**src/rtl/st_c2h_gen_if.sv**
```systemverilog
// st_c2h_gen_if: AXI4-Stream C2H bus with queue/length/mty sideband.
// The master drives beats and sideband; the slave returns tready.
`timescale 1ns/1ps
interface st_c2h_gen_if #(
  parameter int BIT_WIDTH = 64,
  parameter int QID_WIDTH = 11
);
  logic                 c2h_tvalid;
  logic                 c2h_tready;
  logic [BIT_WIDTH-1:0] c2h_tdata;
  logic                 c2h_tlast;
  logic [5:0]           c2h_mty;
  logic [QID_WIDTH-1:0] c2h_qid_out;
  logic [15:0]          c2h_len;

  modport master (
    output c2h_tvalid, c2h_tdata, c2h_tlast, c2h_mty, c2h_qid_out, c2h_len,
    input  c2h_tready
  );

  modport slave (
    input  c2h_tvalid, c2h_tdata, c2h_tlast, c2h_mty, c2h_qid_out, c2h_len,
    output c2h_tready
  );
endinterface

```
**src/rtl/st_c2h_gen.sv**
```systemverilog
// st_c2h_gen: stream C2H traffic generator. Emits packets of an incrementing
// 16-bit word pattern with qid/len/mty sideband; a rising edge of control_run
// starts a job of c2h_num_pkt packets of c2h_txr_size bytes each.
// Optional macro ST_C2H_PKT_GAP_EN inserts one idle cycle between packets.
`timescale 1ns/1ps
module st_c2h_gen #(
  parameter int BIT_WIDTH = 64,
  parameter int QID_WIDTH = 11
) (
  input  logic                 axi_aclk,
  input  logic                 axi_aresetn,
  input  logic                 control_run,
  input  logic [15:0]          c2h_txr_size,
  input  logic [31:0]          c2h_num_pkt,
  input  logic [QID_WIDTH-1:0] c2h_qid,
  st_c2h_gen_if.master         c2h,
  output logic                 c2h_busy,
  output logic                 c2h_done,
  output logic [31:0]          c2h_pkt_count
);

  localparam int BYTES  = BIT_WIDTH / 8;
  localparam int WORDS  = BIT_WIDTH / 16;
  localparam int BSHIFT = $clog2(BYTES);
  localparam int WSHIFT = $clog2(WORDS);

  typedef enum logic [1:0] {
    IDLE,
    SEND
`ifdef ST_C2H_PKT_GAP_EN
    , GAP
`endif
  } state_t;

  state_t               state, state_nxt;
  logic                 run_d1;
  logic [15:0]          size_r;
  logic [31:0]          num_r;
  logic [15:0]          beat;
  logic                 tvalid;
  logic [BIT_WIDTH-1:0] tdata;
  logic                 tlast;
  logic [5:0]           mty;
  logic [QID_WIDTH-1:0] qid_out;
  logic [15:0]          len;

  logic                 start, hs, job_end, present;
  logic                 valid_nxt, busy_nxt, done_nxt;
  logic [15:0]          beat_nxt, cur_size, last_idx;
  logic [16:0]          beats;
  logic [5:0]           mty_val;
  logic [31:0]          cnt_inc;

  // Pattern for one beat: word k carries (b*WORDS + k) mod 2^16.
  function automatic logic [BIT_WIDTH-1:0] pattern(input logic [15:0] b);
    logic [BIT_WIDTH-1:0] res;
    logic [15:0]          base;
    base = b << WSHIFT;
    res  = '0;
    for (int k = 0; k < WORDS; k++) res[16*k +: 16] = base + 16'(k);
    return res;
  endfunction

  assign c2h.c2h_tvalid  = tvalid;
  assign c2h.c2h_tdata   = tdata;
  assign c2h.c2h_tlast   = tlast;
  assign c2h.c2h_mty     = mty;
  assign c2h.c2h_qid_out = qid_out;
  assign c2h.c2h_len     = len;

  // In IDLE the geometry comes straight from the inputs so beat 0 can be
  // presented the cycle after the start edge; afterwards from the latched size.
  assign cur_size = (state == IDLE) ? c2h_txr_size : size_r;
  assign beats    = ({1'b0, cur_size} + 17'(BYTES - 1)) >> BSHIFT;
  assign last_idx = 16'(beats - 17'd1);
  assign mty_val  = 6'((beats << BSHIFT) - {1'b0, cur_size});

  assign hs      = tvalid & c2h.c2h_tready;
  assign cnt_inc = c2h_pkt_count + 32'd1;
  assign start   = control_run & ~run_d1 & (state == IDLE) &
                   (c2h_txr_size != 16'd0) & (c2h_num_pkt != 32'd0);
  assign job_end = (cnt_inc == num_r) | ~control_run;

  // Next state plus the next values of valid/busy/done and which beat to load.
  always_comb begin
    state_nxt = state;
    present   = 1'b0;
    beat_nxt  = 16'd0;
    valid_nxt = tvalid;
    busy_nxt  = c2h_busy;
    done_nxt  = 1'b0;
    case (state)
      IDLE: begin
        if (start) begin
          state_nxt = SEND;
          present   = 1'b1;
          valid_nxt = 1'b1;
          busy_nxt  = 1'b1;
        end
      end
      SEND: begin
        if (hs) begin
          if (tlast) begin
            if (job_end) begin
              state_nxt = IDLE;
              valid_nxt = 1'b0;
              busy_nxt  = 1'b0;
              done_nxt  = 1'b1;
            end else begin
`ifdef ST_C2H_PKT_GAP_EN
              state_nxt = GAP;
              valid_nxt = 1'b0;
`else
              present   = 1'b1;
`endif
            end
          end else begin
            present  = 1'b1;
            beat_nxt = beat + 16'd1;
          end
        end
      end
`ifdef ST_C2H_PKT_GAP_EN
      GAP: begin
        state_nxt = SEND;
        present   = 1'b1;
        valid_nxt = 1'b1;
      end
`endif
      default: state_nxt = IDLE;
    endcase
  end

  // FSM state register.
  always_ff @(posedge axi_aclk) begin
    if (!axi_aresetn) state <= IDLE;
    else              state <= state_nxt;
  end

  // Job control: run edge detect, busy/done, packet counter.
  always_ff @(posedge axi_aclk) begin
    if (!axi_aresetn) begin
      run_d1        <= 1'b0;
      c2h_busy      <= 1'b0;
      c2h_done      <= 1'b0;
      c2h_pkt_count <= 32'd0;
    end else begin
      run_d1   <= control_run;
      c2h_busy <= busy_nxt;
      c2h_done <= done_nxt;
      if (start)            c2h_pkt_count <= 32'd0;
      else if (hs && tlast) c2h_pkt_count <= cnt_inc;
    end
  end

  // Job parameters; only read after a start has loaded them.
  always_ff @(posedge axi_aclk) begin
    if (start) begin
      size_r <= c2h_txr_size;
      num_r  <= c2h_num_pkt;
    end
  end

  // Stream outputs: load a new beat when the FSM says so, otherwise hold.
  always_ff @(posedge axi_aclk) begin
    if (!axi_aresetn) begin
      beat    <= 16'd0;
      tvalid  <= 1'b0;
      tdata   <= '0;
      tlast   <= 1'b0;
      mty     <= 6'd0;
      qid_out <= '0;
      len     <= 16'd0;
    end else begin
      tvalid <= valid_nxt;
      if (present) begin
        beat  <= beat_nxt;
        tdata <= pattern(beat_nxt);
        tlast <= (beat_nxt == last_idx);
        mty   <= (beat_nxt == last_idx) ? mty_val : 6'd0;
      end else if (!valid_nxt) begin
        tlast <= 1'b0;
        mty   <= 6'd0;
      end
      if (start) begin
        qid_out <= c2h_qid;
        len     <= c2h_txr_size;
      end
    end
  end

endmodule
```
**src/flat_wrapper.sv**
```systemverilog
// flat-port wrapper written by rule: the top's interface ports become plain ports
module st_c2h_gen_flat 
#(
  parameter int BIT_WIDTH = 64,
  parameter int QID_WIDTH = 11
)
  (axi_aclk, axi_aresetn, control_run, c2h_txr_size, c2h_num_pkt, c2h_qid, c2h_busy, c2h_done, c2h_pkt_count, c2h_c2h_tvalid, c2h_c2h_tdata, c2h_c2h_tlast, c2h_c2h_mty, c2h_c2h_qid_out, c2h_c2h_len, c2h_c2h_tready);
  st_c2h_gen_if #(.BIT_WIDTH(BIT_WIDTH), .QID_WIDTH(QID_WIDTH)) c2h_i ();
  input  logic axi_aclk;
  input  logic axi_aresetn;
  input  logic control_run;
  input  logic [15:0] c2h_txr_size;
  input  logic [31:0] c2h_num_pkt;
  input  logic [QID_WIDTH-1:0] c2h_qid;
  output logic c2h_busy;
  output logic c2h_done;
  output logic [31:0] c2h_pkt_count;
  output wire logic [$bits(c2h_i.c2h_tvalid)-1:0] c2h_c2h_tvalid;
  output wire logic [$bits(c2h_i.c2h_tdata)-1:0] c2h_c2h_tdata;
  output wire logic [$bits(c2h_i.c2h_tlast)-1:0] c2h_c2h_tlast;
  output wire logic [$bits(c2h_i.c2h_mty)-1:0] c2h_c2h_mty;
  output wire logic [$bits(c2h_i.c2h_qid_out)-1:0] c2h_c2h_qid_out;
  output wire logic [$bits(c2h_i.c2h_len)-1:0] c2h_c2h_len;
  input wire logic [$bits(c2h_i.c2h_tready)-1:0] c2h_c2h_tready;
  assign c2h_c2h_tvalid = c2h_i.c2h_tvalid;
  assign c2h_c2h_tdata = c2h_i.c2h_tdata;
  assign c2h_c2h_tlast = c2h_i.c2h_tlast;
  assign c2h_c2h_mty = c2h_i.c2h_mty;
  assign c2h_c2h_qid_out = c2h_i.c2h_qid_out;
  assign c2h_c2h_len = c2h_i.c2h_len;
  assign c2h_i.c2h_tready = c2h_c2h_tready;
  st_c2h_gen #(.BIT_WIDTH(BIT_WIDTH), .QID_WIDTH(QID_WIDTH)) u_core (.axi_aclk(axi_aclk), .axi_aresetn(axi_aresetn), .control_run(control_run), .c2h_txr_size(c2h_txr_size), .c2h_num_pkt(c2h_num_pkt), .c2h_qid(c2h_qid), .c2h(c2h_i), .c2h_busy(c2h_busy), .c2h_done(c2h_done), .c2h_pkt_count(c2h_pkt_count));
endmodule
```
**config.mk**
```make
export PLATFORM = ihp-sg13g2
export DESIGN_NAME = st_c2h_gen_flat
export DESIGN_NICKNAME = d
export VERILOG_FILES = /design/src/rtl/st_c2h_gen_if.sv /design/src/rtl/st_c2h_gen.sv /design/src/flat_wrapper.sv
export SDC_FILE = /design/constraint.sdc
export NUM_CORES = 1
export LEC_CHECK = 0
export BUFFER_PORTS_ARGS = -buffer_cell sg13g2_buf_4
export CAP_MARGIN = 10
export CORE_UTILIZATION = 25
export DETAILED_ROUTE_END_ITERATION = 8
export PLACE_DENSITY = 0.46
export SYNTH_ARGS = -nofsm -noshare
export SYNTH_HDL_FRONTEND = slang
export SYNTH_SLANG_ARGS = --single-unit
```
**constraint.sdc**
```tcl
create_clock -name axi_aclk -period 2.4 [get_ports axi_aclk]
set_input_delay 0.12 -clock axi_aclk [delete_from_list [all_inputs] [get_ports axi_aclk]]
set_output_delay 0.12 -clock axi_aclk [all_outputs]
set_load 0.1 [all_outputs]
```
==> metrics.md, run 1 <==
| Metric | Value |
|---|---|
| Outcome | `finished, violations left` |
| Failing checks | `max-fanout violations` |
| Worst setup SP type | `register` |
| Pre-Repair DR Iteration Count | `4` |
| Xor/xnor share of the synthesized area | `~7.4%` |
| Dominant cell type by area after synthesis | `dfrbpq_1` |
| Ports | `196` |
| Die H | `between 200 and 300 um` |
| Routed wl Metal3 | `18.47 mm` |
| Most used DFF post-synth | `dfrbpq_1` |
| Final HPWL DP | `between 30 and 40 mm` |
| Seq/Total Area, Yosys | `42.46%` |
| Post-synthesis mux area share | `slightly below 6%` |
| Period utilization | `roughly 90%` |
| Sum Neg Setup Slack | `0 ns` |
| Worst R2R End | `u_core.c2h.c2h_mty[2]$_SDFFE_PN0P_` |
| Layout Area Growth over Synthesis | `38.68%` |
| CP max stage cell | `dfrbpq_1` |
| FF+latch count, synth | `132` |
| Psw | `~1.4 mW` |
| Total gr overflow | `0` |
| Worst setup EP type | `register` |
| Simple-Gate Fraction of Synth Area | `between 20% and 30%` |
| Antenna violations before repair | `0` |
| Clock power share | `between 40 and 50%` |
| Hold WS | `0.07890 ns` |
| Root buffer cell | `buf_8` |
| Main combinational cell family by area after synthesis | `simple AND/OR/NAND/NOR gates` |
| DR vias | `7685` |
| CP peak stage delay | `between 0.2 and 0.3 ns` |
| Post-Syn Area | `between 15000 and 20000 um2` |
| Sw frac | `20.16%` |
| Antenna Cells | `0` |
| Pin count of the biggest net entering global routing | `17` |
| Via density | `~5.4` |
| Flop pwr share | `a little under half` |
| Pins Over Slew Limit | `0` |
| Tapcell Cnt | `0` |
| Internal Power | `~5.5 mW` |
| Distinct cells, synth | `33` |
| Die X | `between 200 and 300 um` |
| Share of layout cells above drive strength 1 | `between 10% and 20%` |
| Syn avg cell area | `14.81 um2` |
| Power per cell area | `between 300 and 400 nW/um2` |
| Flop-to-flop setup slack | `about 0.2 ns` |
| Worst slew margin | `roughly 83%` |
| Hold Path Depth | `4` |
| WS Path Type | `reg -> reg` |
| DRC Markers | `0` |
| CTS Buf Count | `49` |
| Routed Metal2 length | `20.10 mm` |
| Post-route minimum period | `approximately 2.2 ns` |
| Most frequent cells in the layout | `196 x buf_4, 132 x tiehi, 129 x dfrbpq_1, 86 x nand2_1, 80 x nor2_1` |
| Total track usage | `under 10%` |
| Ranking of synthesized cells by area | `dfrbpq_1 42%, buf_1 6.2%, mux2_1 6.0%` |
| Vias in the first global route | `8211` |
| Clock sink count | `about 130` |
| Max Root-Sink Buffers | `3` |
| Starting Density | `between 20% and 30%` |
| Filler Cells Inserted | `about 3900` |
| Max-fanout violation count | `1` |
| Metal4 wire length | `approximately 450 um` |
| Maximum VDD drop | `~9 mV` |
| Antenna Violating Nets Remaining | `0` |
| Final Skew | `0.008665 ns` |
| Worst slew pin tran | `approximately 0.43 ns` |
| Gate power share | `between 10% and 20%` |
| Fmax | `455.5 MHz` |
| WL per Instance | `roughly 28 um` |
| Min-delay src | `c2h_c2h_tready` |
| Sink of the worst hold path | `u_core.c2h.c2h_tvalid$_SDFF_PN0_` |
| CTS tree | `done` |
| Share of the synthesized area in the top cell type | `42.46%` |
| Htree depth | `5` |
| First-pass GRT wire length | `about 58 mm` |
| Leakage | `roughly 2500 nW` |
| Nets | `roughly 1500` |
| Die area | `~80000 um2` |
| Crit path cell chain | `buf_2 > buf_2 > nor2b_1 > a21oi_1 > nor2b_1 > nand4_1 > buf_1 > xnor2_1 > or3_1 > a22oi_1 > buf_2 > nand4_1 > o21ai_1` |
| Commonest non-fill, non-tap cell in the layout | `buf_4` |
| Final Power | `slightly below 7 mW` |
| Worst min-delay path class | `in -> reg` |
| Hold Fails Final Rpt | `0` |
| # setup viols final | `0` |
| Critical Path AT | `approximately 2.4 ns` |
| Post-synthesis compound-gate area fraction | `10.27%` |
| GP Congestion | `0.5050` |
| Worst-path fanout max | `8` |
| Final wirelength | `39.01 mm` |
| Yosys warns | `1` |
| Initial DRC count | `roughly 400` |
| Worst skew pair latency | `around 0.38 ns` |
| Max Cap Violations | `0` |
| Critical path's most frequent cell | `buf_2` |
| Row cnt | `64` |
| Synthesized netlist cell count | `roughly 1000` |
| I/O Buffers | `around 190` |
| Critical R2R Launch | `u_core.c2h_busy$_SDFFE_PN0P_` |
| Core box area | `between 50000 and 60000 um2` |
| Worst reg-to-reg path cell count | `13` |
| Critical Path RT | `between 2 and 3 ns` |
| Clock-pin slew on the worst setup and hold paths | `approximately 0.03 ns` |
## flip-flops by register name (all words and copies together) (netlist names)
register / count
u_core.c2h.c2h_tlast: 1
u_core.run_d1: 1
u_core.c2h.c2h_tdata: 1
u_core.c2h.c2h_qid_out: 11
u_core.num_r: 32
u_core.c2h_busy: 1
u_core.c2h.c2h_mty: 3
u_core.c2h.c2h_len: 16
u_core.c2h.c2h_tvalid: 1
u_core.beat: 16
u_core.c2h_done: 1
u_core.size_r: 16
u_core.c2h_pkt_count: 32
## cell usage after synthesis, types with 8 or more instances
cell type and n:
a21o_1 11, a21oi_1 62, a221oi_1 13, and2_1 15, and3_1 12, buf_1 130
buf_2 13, dfrbpq_1 132, inv_1 45, mux2_1 50, nand2_1 86, nand2b_1 42
nand3_1 42, nand3b_1 14, nand4_1 20, nor2_1 81, nor2b_1 20, nor3_1 24
nor4_1 24, o21ai_1 67, or2_1 8, or3_1 9, or4_1 10, xnor2_1 49
xor2_1 29
## worst max-delay path, delay by kind of cell, from the launching register on
kind,cells,cell delay (ns)
AO/OA/AOI/OAI,3,0.34
XOR/XNOR,1,0.09
buffers and inverters,4,0.59
flip-flops,1,0.28
AND/OR/NAND/NOR,5,0.75
## cells by family after synthesis
| kind of cell | after synthesis |
|---|---|
| AOI/OAI and AO/OA | 159 |
| muxes | 50 |
| DFF | 132 |
| and+or+nand+nor | 416 |
| xor gates and xnor gates | 78 |
| other | 2 |
| buffers and inverters | 191 |
## final cells by class
| type | count | area [um2] | area share [%] |
|---|---|---|---|
| Timing Repair Buffer | 342 | 4463 | 21.14 |
| Clock inverter | 4 | 21.77 | 0.1031 |
| Tie cell | 139 | 1009 | 4.777 |
| Clock buffer | 49 | 1504 | 7.123 |
| Inverter | 45 | 244.9 | 1.160 |
| Sequential cell | 132 | 6472 | 30.65 |
| Multi-Input combinational cell | 703 | 7403 | 35.05 |
## stage by stage
| step | cell area (um2) | std cells | setup slack [ns] | utilization [%] |
|---|---|---|---|---|
| finish | 21120 | 1414 | 0.2047 | 35.45 |
| global route | 21120 | 1414 | -0.007398 | 35.45 |
| CTS | 20980 | 1403 | 0.02632 | 35.22 |
| detailed placement | 18470 | 1289 | -0.01583 | 31.01 |
| global placement | 18470 | 1289 | 0.01857 | 31.01 |
| floorplan | 16220 | 1165 | 0.02758 | - |
## power by group through the flow
stage / sequential (mW) / clock (mW) / combinational [mW]
floorplan: 3.36 / 0 / 0.455
global placement: 3.30 / 0 / 0.771
detailed placement: 3.30 / 0 / 0.769
CTS: 3.28 / 2.87 / 0.837
global route: 3.30 / 2.98 / 0.913
finish: 3.28 / 2.83 / 0.836
## worst max path at each step
stage                                          startpoint                            endpoint  cells past startpoint
detailed placement           u_core.c2h_busy$_SDFFE_PN0P_  u_core.c2h.c2h_mty[2]$_SDFFE_PN0P_                     11
global route        u_core.c2h_pkt_count[11]$_SDFFE_PP0P_         u_core.beat[6]$_SDFFE_PN0P_                     11
global placement             u_core.c2h_busy$_SDFFE_PN0P_  u_core.c2h.c2h_mty[2]$_SDFFE_PN0P_                     11
floorplan            u_core.c2h_pkt_count[1]$_SDFFE_PP0P_        u_core.beat[15]$_SDFFE_PN0P_                     12
CTS                          u_core.c2h_busy$_SDFFE_PN0P_  u_core.c2h.c2h_mty[2]$_SDFFE_PN0P_                     11
finish                       u_core.c2h_busy$_SDFFE_PN0P_  u_core.c2h.c2h_mty[2]$_SDFFE_PN0P_                     13
## per-layer routing
metal	up-vias	global-route usage [%]	part of all wire (%)
Metal1	4165	-	-
Metal2	3448	15.03	52
Metal3	72	11.00	47
Metal4	0	0	1.1
Metal5	-	0	0
## timing repair
item	in CTS	in global routing
hold endpoints to repair	76	0
gates resized for setup	0	7
setup buffers	1	11
pin swaps	1	9
endpoints found under the setup margin	2	22
hold buffers	60	0
Note: power is estimated with default switching activity, not from simulation.
==> run 2: changes to the inputs <==
--- a/config.mk
+++ b/config.mk
@@ -10,6 +10,7 @@
 export CORE_UTILIZATION = 25
 export DETAILED_ROUTE_END_ITERATION = 8
 export PLACE_DENSITY = 0.46
+export RECOVER_POWER = 25
 export SYNTH_ARGS = -nofsm -noshare
 export SYNTH_HDL_FRONTEND = slang
 export SYNTH_SLANG_ARGS = --single-unit
==> run 2 against run 1 <==
The run still ends with max-fanout violations unresolved. Power fell by 0.23%. Critical endpoint unchanged. Design area shrank 2.2%. Cell count unchanged. Worst setup slack got worse by 0.011 ns. Critical path type unchanged.
==> metrics.md, run 2 (synthesized netlist as in run 1, its figures left out) <==
| Metric | Value |
|---|---|
| Failing checks | `max-fanout violations` |
| Fmax | `453.2 MHz (-0.52%)` |
| DRC Markers | `0 (unchanged)` |
| Period utilization | `91.94% (+0.48 points)` |
| Final wirelength | `39.16 mm (+0.39%)` |
| Ports | `196 (unchanged)` |
| Hold WS | `0.07946 ns (+0.0005623 ns)` |
| Share of layout cells above drive strength 1 | `13.93% (-4.5 points)` |
| Final core utilization | `34.68% (-0.77 points)` |
| Power per cell area | `335.2 nW/um2 (+2.0%)` |
| Setup slack after layout | `0.1933 ns (-0.01141 ns)` |
| Htree depth | `5 (unchanged)` |
| Worst-path fanout max | `8 (unchanged)` |
| CTS tree | `done` |
| Critical Path RT | `2.64 ns (about the same)` |
| Nets | `1475 (unchanged)` |
| Max-fanout violation count | `1 (unchanged)` |
| Hold Fails Final Rpt | `0 (unchanged)` |
| Sum Neg Setup Slack | `0 ns (unchanged)` |
| Crit path cell chain | `buf_2 > buf_2 > nor2b_1 > a21oi_1 > nor2b_1 > nand4_1 > buf_1 > xnor2_1 > or3_1 > a22oi_1 > buf_2 > nand4_1 > o21ai_1` |
| Die X | `281.8 um (unchanged)` |
| Worst skew pair latency | `0.38 ns (about the same)` |
| CTS Buf Count | `49 (unchanged)` |
| Leakage | `2542 nW (+0.42%)` |
| Max Root-Sink Buffers | `3 (unchanged)` |
| Pin count of the biggest net entering global routing | `17 (unchanged)` |
| Post-route minimum period | `2.207 ns (+0.01141 ns)` |
| Worst slew pin tran | `0.4900 ns (+0.05677 ns)` |
| Core box area | `59570 um2 (unchanged)` |
| Antenna Violating Nets Remaining | `0 (unchanged)` |
| Worst slew margin | `80.46% (-2.3 points)` |
| CP top delay family | `simple AND/OR/NAND/NOR gates` |
| Setup WS pre-CTS | `-0.01583 ns (unchanged)` |
| Outcome | `finished, violations left` |
| Worst setup EP type | `register` |
| Critical Path AT | `2.45 ns (about the same)` |
| Vias in the first global route | `8211 (unchanged)` |
| Most frequent cells in the layout | `141 x buf_1, 133 x buf_4, 132 x tiehi, 129 x dfrbpq_1, 86 x nand2_1` |
| Commonest non-fill, non-tap cell in the layout | `buf_1` |
| Layout Area Growth over Synthesis | `35.67%` |
| CP max stage cell | `dfrbpq_1` |
| Flop-to-flop setup slack | `0.19 ns (about the same)` |
| WS Path Type | `reg -> reg` |
| Root buffer cell | `buf_8` |
| Max Cap Violations | `0 (unchanged)` |
| # setup viols final | `0 (unchanged)` |
| WL per Instance | `27.70 um (+0.39%)` |
| Routed Metal2 length | `20.25 mm (+0.75%)` |
| I/O Buffers | `188 (unchanged)` |
| Buf+Inv Stages, Crit Path | `4 (unchanged)` |
| Tapcell Cnt | `0 (unchanged)` |
| Die H | `281.8 um (unchanged)` |
| Antenna violations before repair | `0 (unchanged)` |
| GP Congestion | `0.5050 (unchanged)` |
| DR vias | `7695 (+0.13%)` |
| Pre-Repair DR Iteration Count | `4 (unchanged)` |
| Total gr overflow | `0 (unchanged)` |
| Final Skew | `0.009232 ns (+0.0005673 ns)` |
| Clock sink count | `132 (unchanged)` |
| Routed wl Metal3 | `18.54 mm (+0.41%)` |
| First-pass GRT wire length | `58.18 mm (unchanged)` |
| Final HPWL DP | `31.65 mm (unchanged)` |
| Regs by FF count | `u_core.c2h_pkt_count (32), u_core.num_r (32)` |
| Row cnt | `64 (unchanged)` |
| Clock-pin slew on the worst setup and hold paths | `0.03 ns (about the same)` |
| Metal4 wire length | `370 um (-17%)` |
| Maximum VDD drop | `8.860 mV (+0.83%)` |
| CP peak stage delay | `0.29 ns (about the same)` |
| Worst min-delay path class | `in -> reg` |
| Total track usage | `6.416% (unchanged)` |
| Starting Density | `25.56% (unchanged)` |
| Final Power | `6.925 mW (-0.23%)` |
| Initial DRC count | `409 (+1.7%)` |
| Worst setup SP type | `register` |
| Via density | `5.442 (+0.13%)` |
| Antenna Cells | `0 (unchanged)` |
| Critical path's most frequent cell | `buf_2` |
| Pins Over Slew Limit | `0 (unchanged)` |
| Die area | `79410 um2 (unchanged)` |
run 2: what timing repair did:
item,4_1_cts,5_1_grt
resized for setup,0,7
endpoints found under the hold margin,76,0
gates cloned,0,0
pin swaps,1,9
setup buffers,1,11
endpoints found under the setup margin,2,22
hold buffers,60,0
run 2: metrics by stage:
stage	cell area [um2]	cells
3_3_place_gp	18470	1289
6_report	20660	1414
4_1_cts	20980	1403
3_5_place_dp	18470	1289
5_1_grt	20660	1414
2_1_floorplan	16220	1165
run 2: worst reg2reg max path, delay by kind of cell, from the launching register on:
kind	cells	stage delay, ns
and+or+nand+nor	5	0.75
buffers and inverters	4	0.60
AOI/OAI and AO/OA	3	0.34
DFF	1	0.29
xor gates and xnor gates	1	0.09
run 2: per-layer routing:
metal / part of all wire (%) / track usage [%]
Metal2: 52 / 15.03
Metal3: 47 / 11.00
Metal4: 0.94 / 0
Metal5: 0.010 / 0
run 2: worst paths after layout:
path	from	to	cells past startpoint
setup reg to reg	u_core.c2h_busy$_SDFFE_PN0P_	u_core.c2h.c2h_mty[2]$_SDFFE_PN0P_	13
setup / recovery	u_core.c2h_busy$_SDFFE_PN0P_	u_core.c2h.c2h_mty[2]$_SDFFE_PN0P_	13
hold reg to reg	u_core.c2h.c2h_mty[0]$_SDFFE_PN0P_	u_core.c2h.c2h_mty[0]$_SDFFE_PN0P_	2
hold / removal	c2h_c2h_tready	u_core.c2h.c2h_tvalid$_SDFF_PN0_	4
run 2: final cells by class:
cell class                 count  area [um2]
clock inverter                 4       21.77
timing repair buffer         342        4006
inverter                      45       244.9
sequential                   132        6472
tie                          139        1009
fill                        3946       38910
multi-input combinational    703        7403
clock buffer                  49        1504
run 2: report_power, final:
group,switching [mW],internal [mW]
logic,0.458,0.358
clock network,0.851,1.98
registers,0.0940,3.18
==> run 3: changes to the inputs <==
--- a/config.mk
+++ b/config.mk
@@ -8,6 +8,7 @@
 export BUFFER_PORTS_ARGS = -buffer_cell sg13g2_buf_4
 export CAP_MARGIN = 10
 export CORE_UTILIZATION = 25
+export CTS_BUF_LIST = sg13g2_buf_4
 export DETAILED_ROUTE_END_ITERATION = 8
 export PLACE_DENSITY = 0.46
 export RECOVER_POWER = 25
==> constraint.sdc (replaced) <==
create_clock -name axi_aclk -period 2.16 [get_ports axi_aclk]
set_input_delay 0.108 -clock axi_aclk [delete_from_list [all_inputs] [get_ports axi_aclk]]
set_output_delay 0.108 -clock axi_aclk [all_outputs]
set_load 0.1 [all_outputs]
==> run 3 against run 2 <==
Global-route usage is essentially flat. Via count grew 0.82%. The flow still finishes with violations (max-fanout violations). Register-to-register slack lost 0.12 ns. Worst setup slack lost 0.12 ns. Sequential share of layout area grew 0.77 points. Core utilization shrank 0.67 points. Clock power shrank 46%. Largest power group unchanged.
==> metrics.md, run 3 (synthesized netlist as in run 1, its figures left out) <==
| Metric | Value |
|---|---|
| Htree depth | `5 (unchanged)` |
| CP max stage cell | `or4_1` |
| Antenna violations before repair | `0 (unchanged)` |
| Fmax | `479.6 MHz (+5.8%)` |
| Clock-pin slew on the worst setup and hold paths | `0.04 ns (about the same)` |
| Sink of the worst hold path | `u_core.c2h.c2h_qid_out[7]$_SDFFE_PN0P_` |
| Maximum VDD drop | `5.478 mV (-38%)` |
| Leakage | `2553 nW (+0.44%)` |
| Filler Cells Inserted | `3962 (+0.41%)` |
| Worst min-delay path class | `in -> reg` |
| Final HPWL DP | `31.40 mm (-0.80%)` |
| Initial DRC count | `315 (-23%)` |
| Antenna Violating Nets Remaining | `0 (unchanged)` |
| Final Power | `6.077 mW (-12%)` |
| Worst slew margin | `80.39% (about the same)` |
| Most frequent cells in the layout | `185 x buf_4, 162 x buf_1, 132 x tiehi, 112 x dfrbpq_1, 86 x nand2_1` |
| GP Congestion | `0.5060 (+0.20%)` |
| Via density | `5.347 (-1.8%)` |
| Nets | `1508 (+2.2%)` |
| Ports | `196 (unchanged)` |
| Worst slew pin tran | `0.4918 ns (+0.001765 ns)` |
| Power per cell area | `299.9 nW/um2 (-11%)` |
| Critical R2R Launch | `u_core.c2h_pkt_count[7]$_SDFFE_PP0P_` |
| WL per Instance | `26.91 um (-2.9%)` |
| Root buffer cell | `buf_4` |
| CTS tree | `done` |
| Clock sink count | `132 (unchanged)` |
| CTS Buf Count | `49 (unchanged)` |
| Flop-to-flop setup slack | `0.07 ns (-0.12 ns)` |
| Critical Path RT | `2.43 ns (-0.21 ns)` |
| Worst setup EP type | `register` |
| Die H | `281.8 um (unchanged)` |
| RSZ-0062 raised after global routing | `true` |
| Worst setup SP type | `register` |
| Failing checks | `max-fanout violations` |
| Post-DP Area | `18630 um2 (+0.85%)` |
| Period utilization | `96.53% (+4.6 points)` |
| Antenna Cells | `0 (unchanged)` |
| Worst R2R End | `u_core.beat[5]$_SDFFE_PN0P_` |
| Worst setup path startpoint | `u_core.c2h_pkt_count[7]$_SDFFE_PP0P_` |
| Worst skew pair latency | `0.40 ns (+0.02 ns)` |
| Final Skew | `0.01148 ns (+0.002246 ns)` |
| Pre-Repair DR Iteration Count | `4 (unchanged)` |
| DR vias | `7758 (+0.82%)` |
| Hold Fails Final Rpt | `0 (unchanged)` |
| Critical path's most frequent cell | `buf_2` |
| Tapcell Cnt | `0 (unchanged)` |
| Die area | `79410 um2 (unchanged)` |
| Sum Neg Setup Slack | `0 ns (unchanged)` |
| Layout Area Growth over Synthesis | `33.05%` |
| # setup viols final | `0 (unchanged)` |
| WS Path Type | `reg -> reg` |
| Pins Over Slew Limit | `0 (unchanged)` |
| Min-delay src | `c2h_qid[7]` |
| Max-fanout violation count | `1 (unchanged)` |
| Post-route minimum period | `2.085 ns (-0.1216 ns)` |
| Grt Metal3 use | `11.06% (+0.059 points)` |
| Die X | `281.8 um (unchanged)` |
| Max Root-Sink Buffers | `3 (unchanged)` |
| Hold Path Depth | `4 (unchanged)` |
| Vias in the first global route | `8178 (-0.40%)` |
| Outcome | `finished, violations left` |
| Commonest non-fill, non-tap cell in the layout | `buf_4` |
| GR peak layer | `Metal2` |
| CP peak stage delay | `0.24 ns (-0.05 ns)` |
| First-pass GRT wire length | `57.98 mm (-0.35%)` |
| Worst-path fanout max | `6 (-2)` |
| Metal2 Usage GRT | `14.86% (-0.17 points)` |
| DRC Markers | `0 (unchanged)` |
| Total track usage | `6.395% (-0.020 points)` |
| Crit path cell chain | `nand3_1 > buf_1 > nor4_2 > buf_2 > and2_1 > xnor2_1 > nand4_1 > or4_1 > o21ai_1 > nand3b_1 > buf_2 > buf_4 > a21oi_1` |
| Final cell area excluding filler cells | `20260 um2 (-1.9%)` |
| Regs by FF count | `u_core.c2h_pkt_count (32), u_core.num_r (32)` |
| Share of layout cells above drive strength 1 | `15.92% (+2.0 points)` |
| Total gr overflow | `0 (unchanged)` |
| Max Cap Violations | `0 (unchanged)` |
| Worst reg-to-reg path cell count | `13 (unchanged)` |
| I/O Buffers | `188 (unchanged)` |
| Pin count of the biggest net entering global routing | `17 (unchanged)` |
| Core box area | `59570 um2 (unchanged)` |
| Starting Density | `25.56% (unchanged)` |
| Critical Path AT | `2.35 ns (-0.10 ns)` |
| Row cnt | `64 (unchanged)` |
| Final wirelength | `39.04 mm (-0.31%)` |
| Metal4 global-route usage | `0% (unchanged)` |
-- run 3: cell count changes in the layout (fill, tap and decap cells not counted), sizes merged --
| cell | before | now |
|---|---|---|
| dlygate4sd3 | 60 | 62 |
| buf | 331 | 362 |
| inv | 49 | 53 |
-- run 3: what timing repair did --
action | in CTS | in global routing
hold endpoints to repair | 80 | 0
resized for setup | 4 | 12
hold buffers | 62 | 0
pin swaps | 2 | 18
endpoints found under the setup margin | 21 | 22
setup buffers | 4 | 21
-- run 3: critical path, delay by kind of cell (launching register included) --
kind / cells / cell delay, ns
buf+inv: 4 / 0.47
xor+xnor: 1 / 0.09
compound gates: 2 / 0.20
simple gates: 6 / 0.98
flops: 1 / 0.21
-- run 3: final cells by class --
class	count	area (um2)	area share [%]
inverters	45	244.9	1.209
clock inverters	8	43.55	0.2149
tie cells	139	1009	4.979
clock buffers	49	711.2	3.510
repair buffers	375	4298	21.21
multi-input cells	703	7452	36.78
flip-flops and latches	132	6503	32.09
-- run 3: worst max path at each step --
stage,endpoint,slack (ns),depth (start not counted)
6_report,u_core.beat[5]$_SDFFE_PN0P_,0.07,13
5_1_grt,u_core.beat[5]$_SDFFE_PN0P_,-0.08,13
4_1_cts,u_core.c2h.c2h_mty[2]$_SDFFE_PN0P_,0.006,11
3_5_place_dp,u_core.beat[15]$_SDFFE_PN0P_,-0.10,10
3_3_place_gp,u_core.c2h.c2h_mty[2]$_SDFFE_PN0P_,-0.02,11
2_1_floorplan,u_core.beat[15]$_SDFFE_PN0P_,0.006,13
-- run 3: routing by layer --
metal | up-vias | routed length [um] | part of all wire [%]
Metal5 | - | 65 | 0.17
Metal4 | 4 | 311 | 0.80
Metal3 | 66 | 18280 | 47
Metal2 | 3463 | 20390 | 52
Metal1 | 4225 | - | -
-- run 3: metrics by stage --
step           hold WS, ns  worst slack, ns  utilization [%]  instances
2_1_floorplan       0.1945         0.006100                -       1165
3_3_place_gp        0.2780         -0.01848            31.27       1307
5_1_grt             0.1965         -0.08297            34.01       1451
3_5_place_dp        0.2784          -0.1022            31.27       1307
4_1_cts             0.2244         0.005929            34.34       1430
6_report            0.2586          0.07489            34.01       1451
-- run 3: power by group --
| part | internal, mW | switching [mW] |
|---|---|---|
| combinational | 0.403 | 0.509 |
| sequential | 3.53 | 0.105 |
| clock | 0.838 | 0.694 |
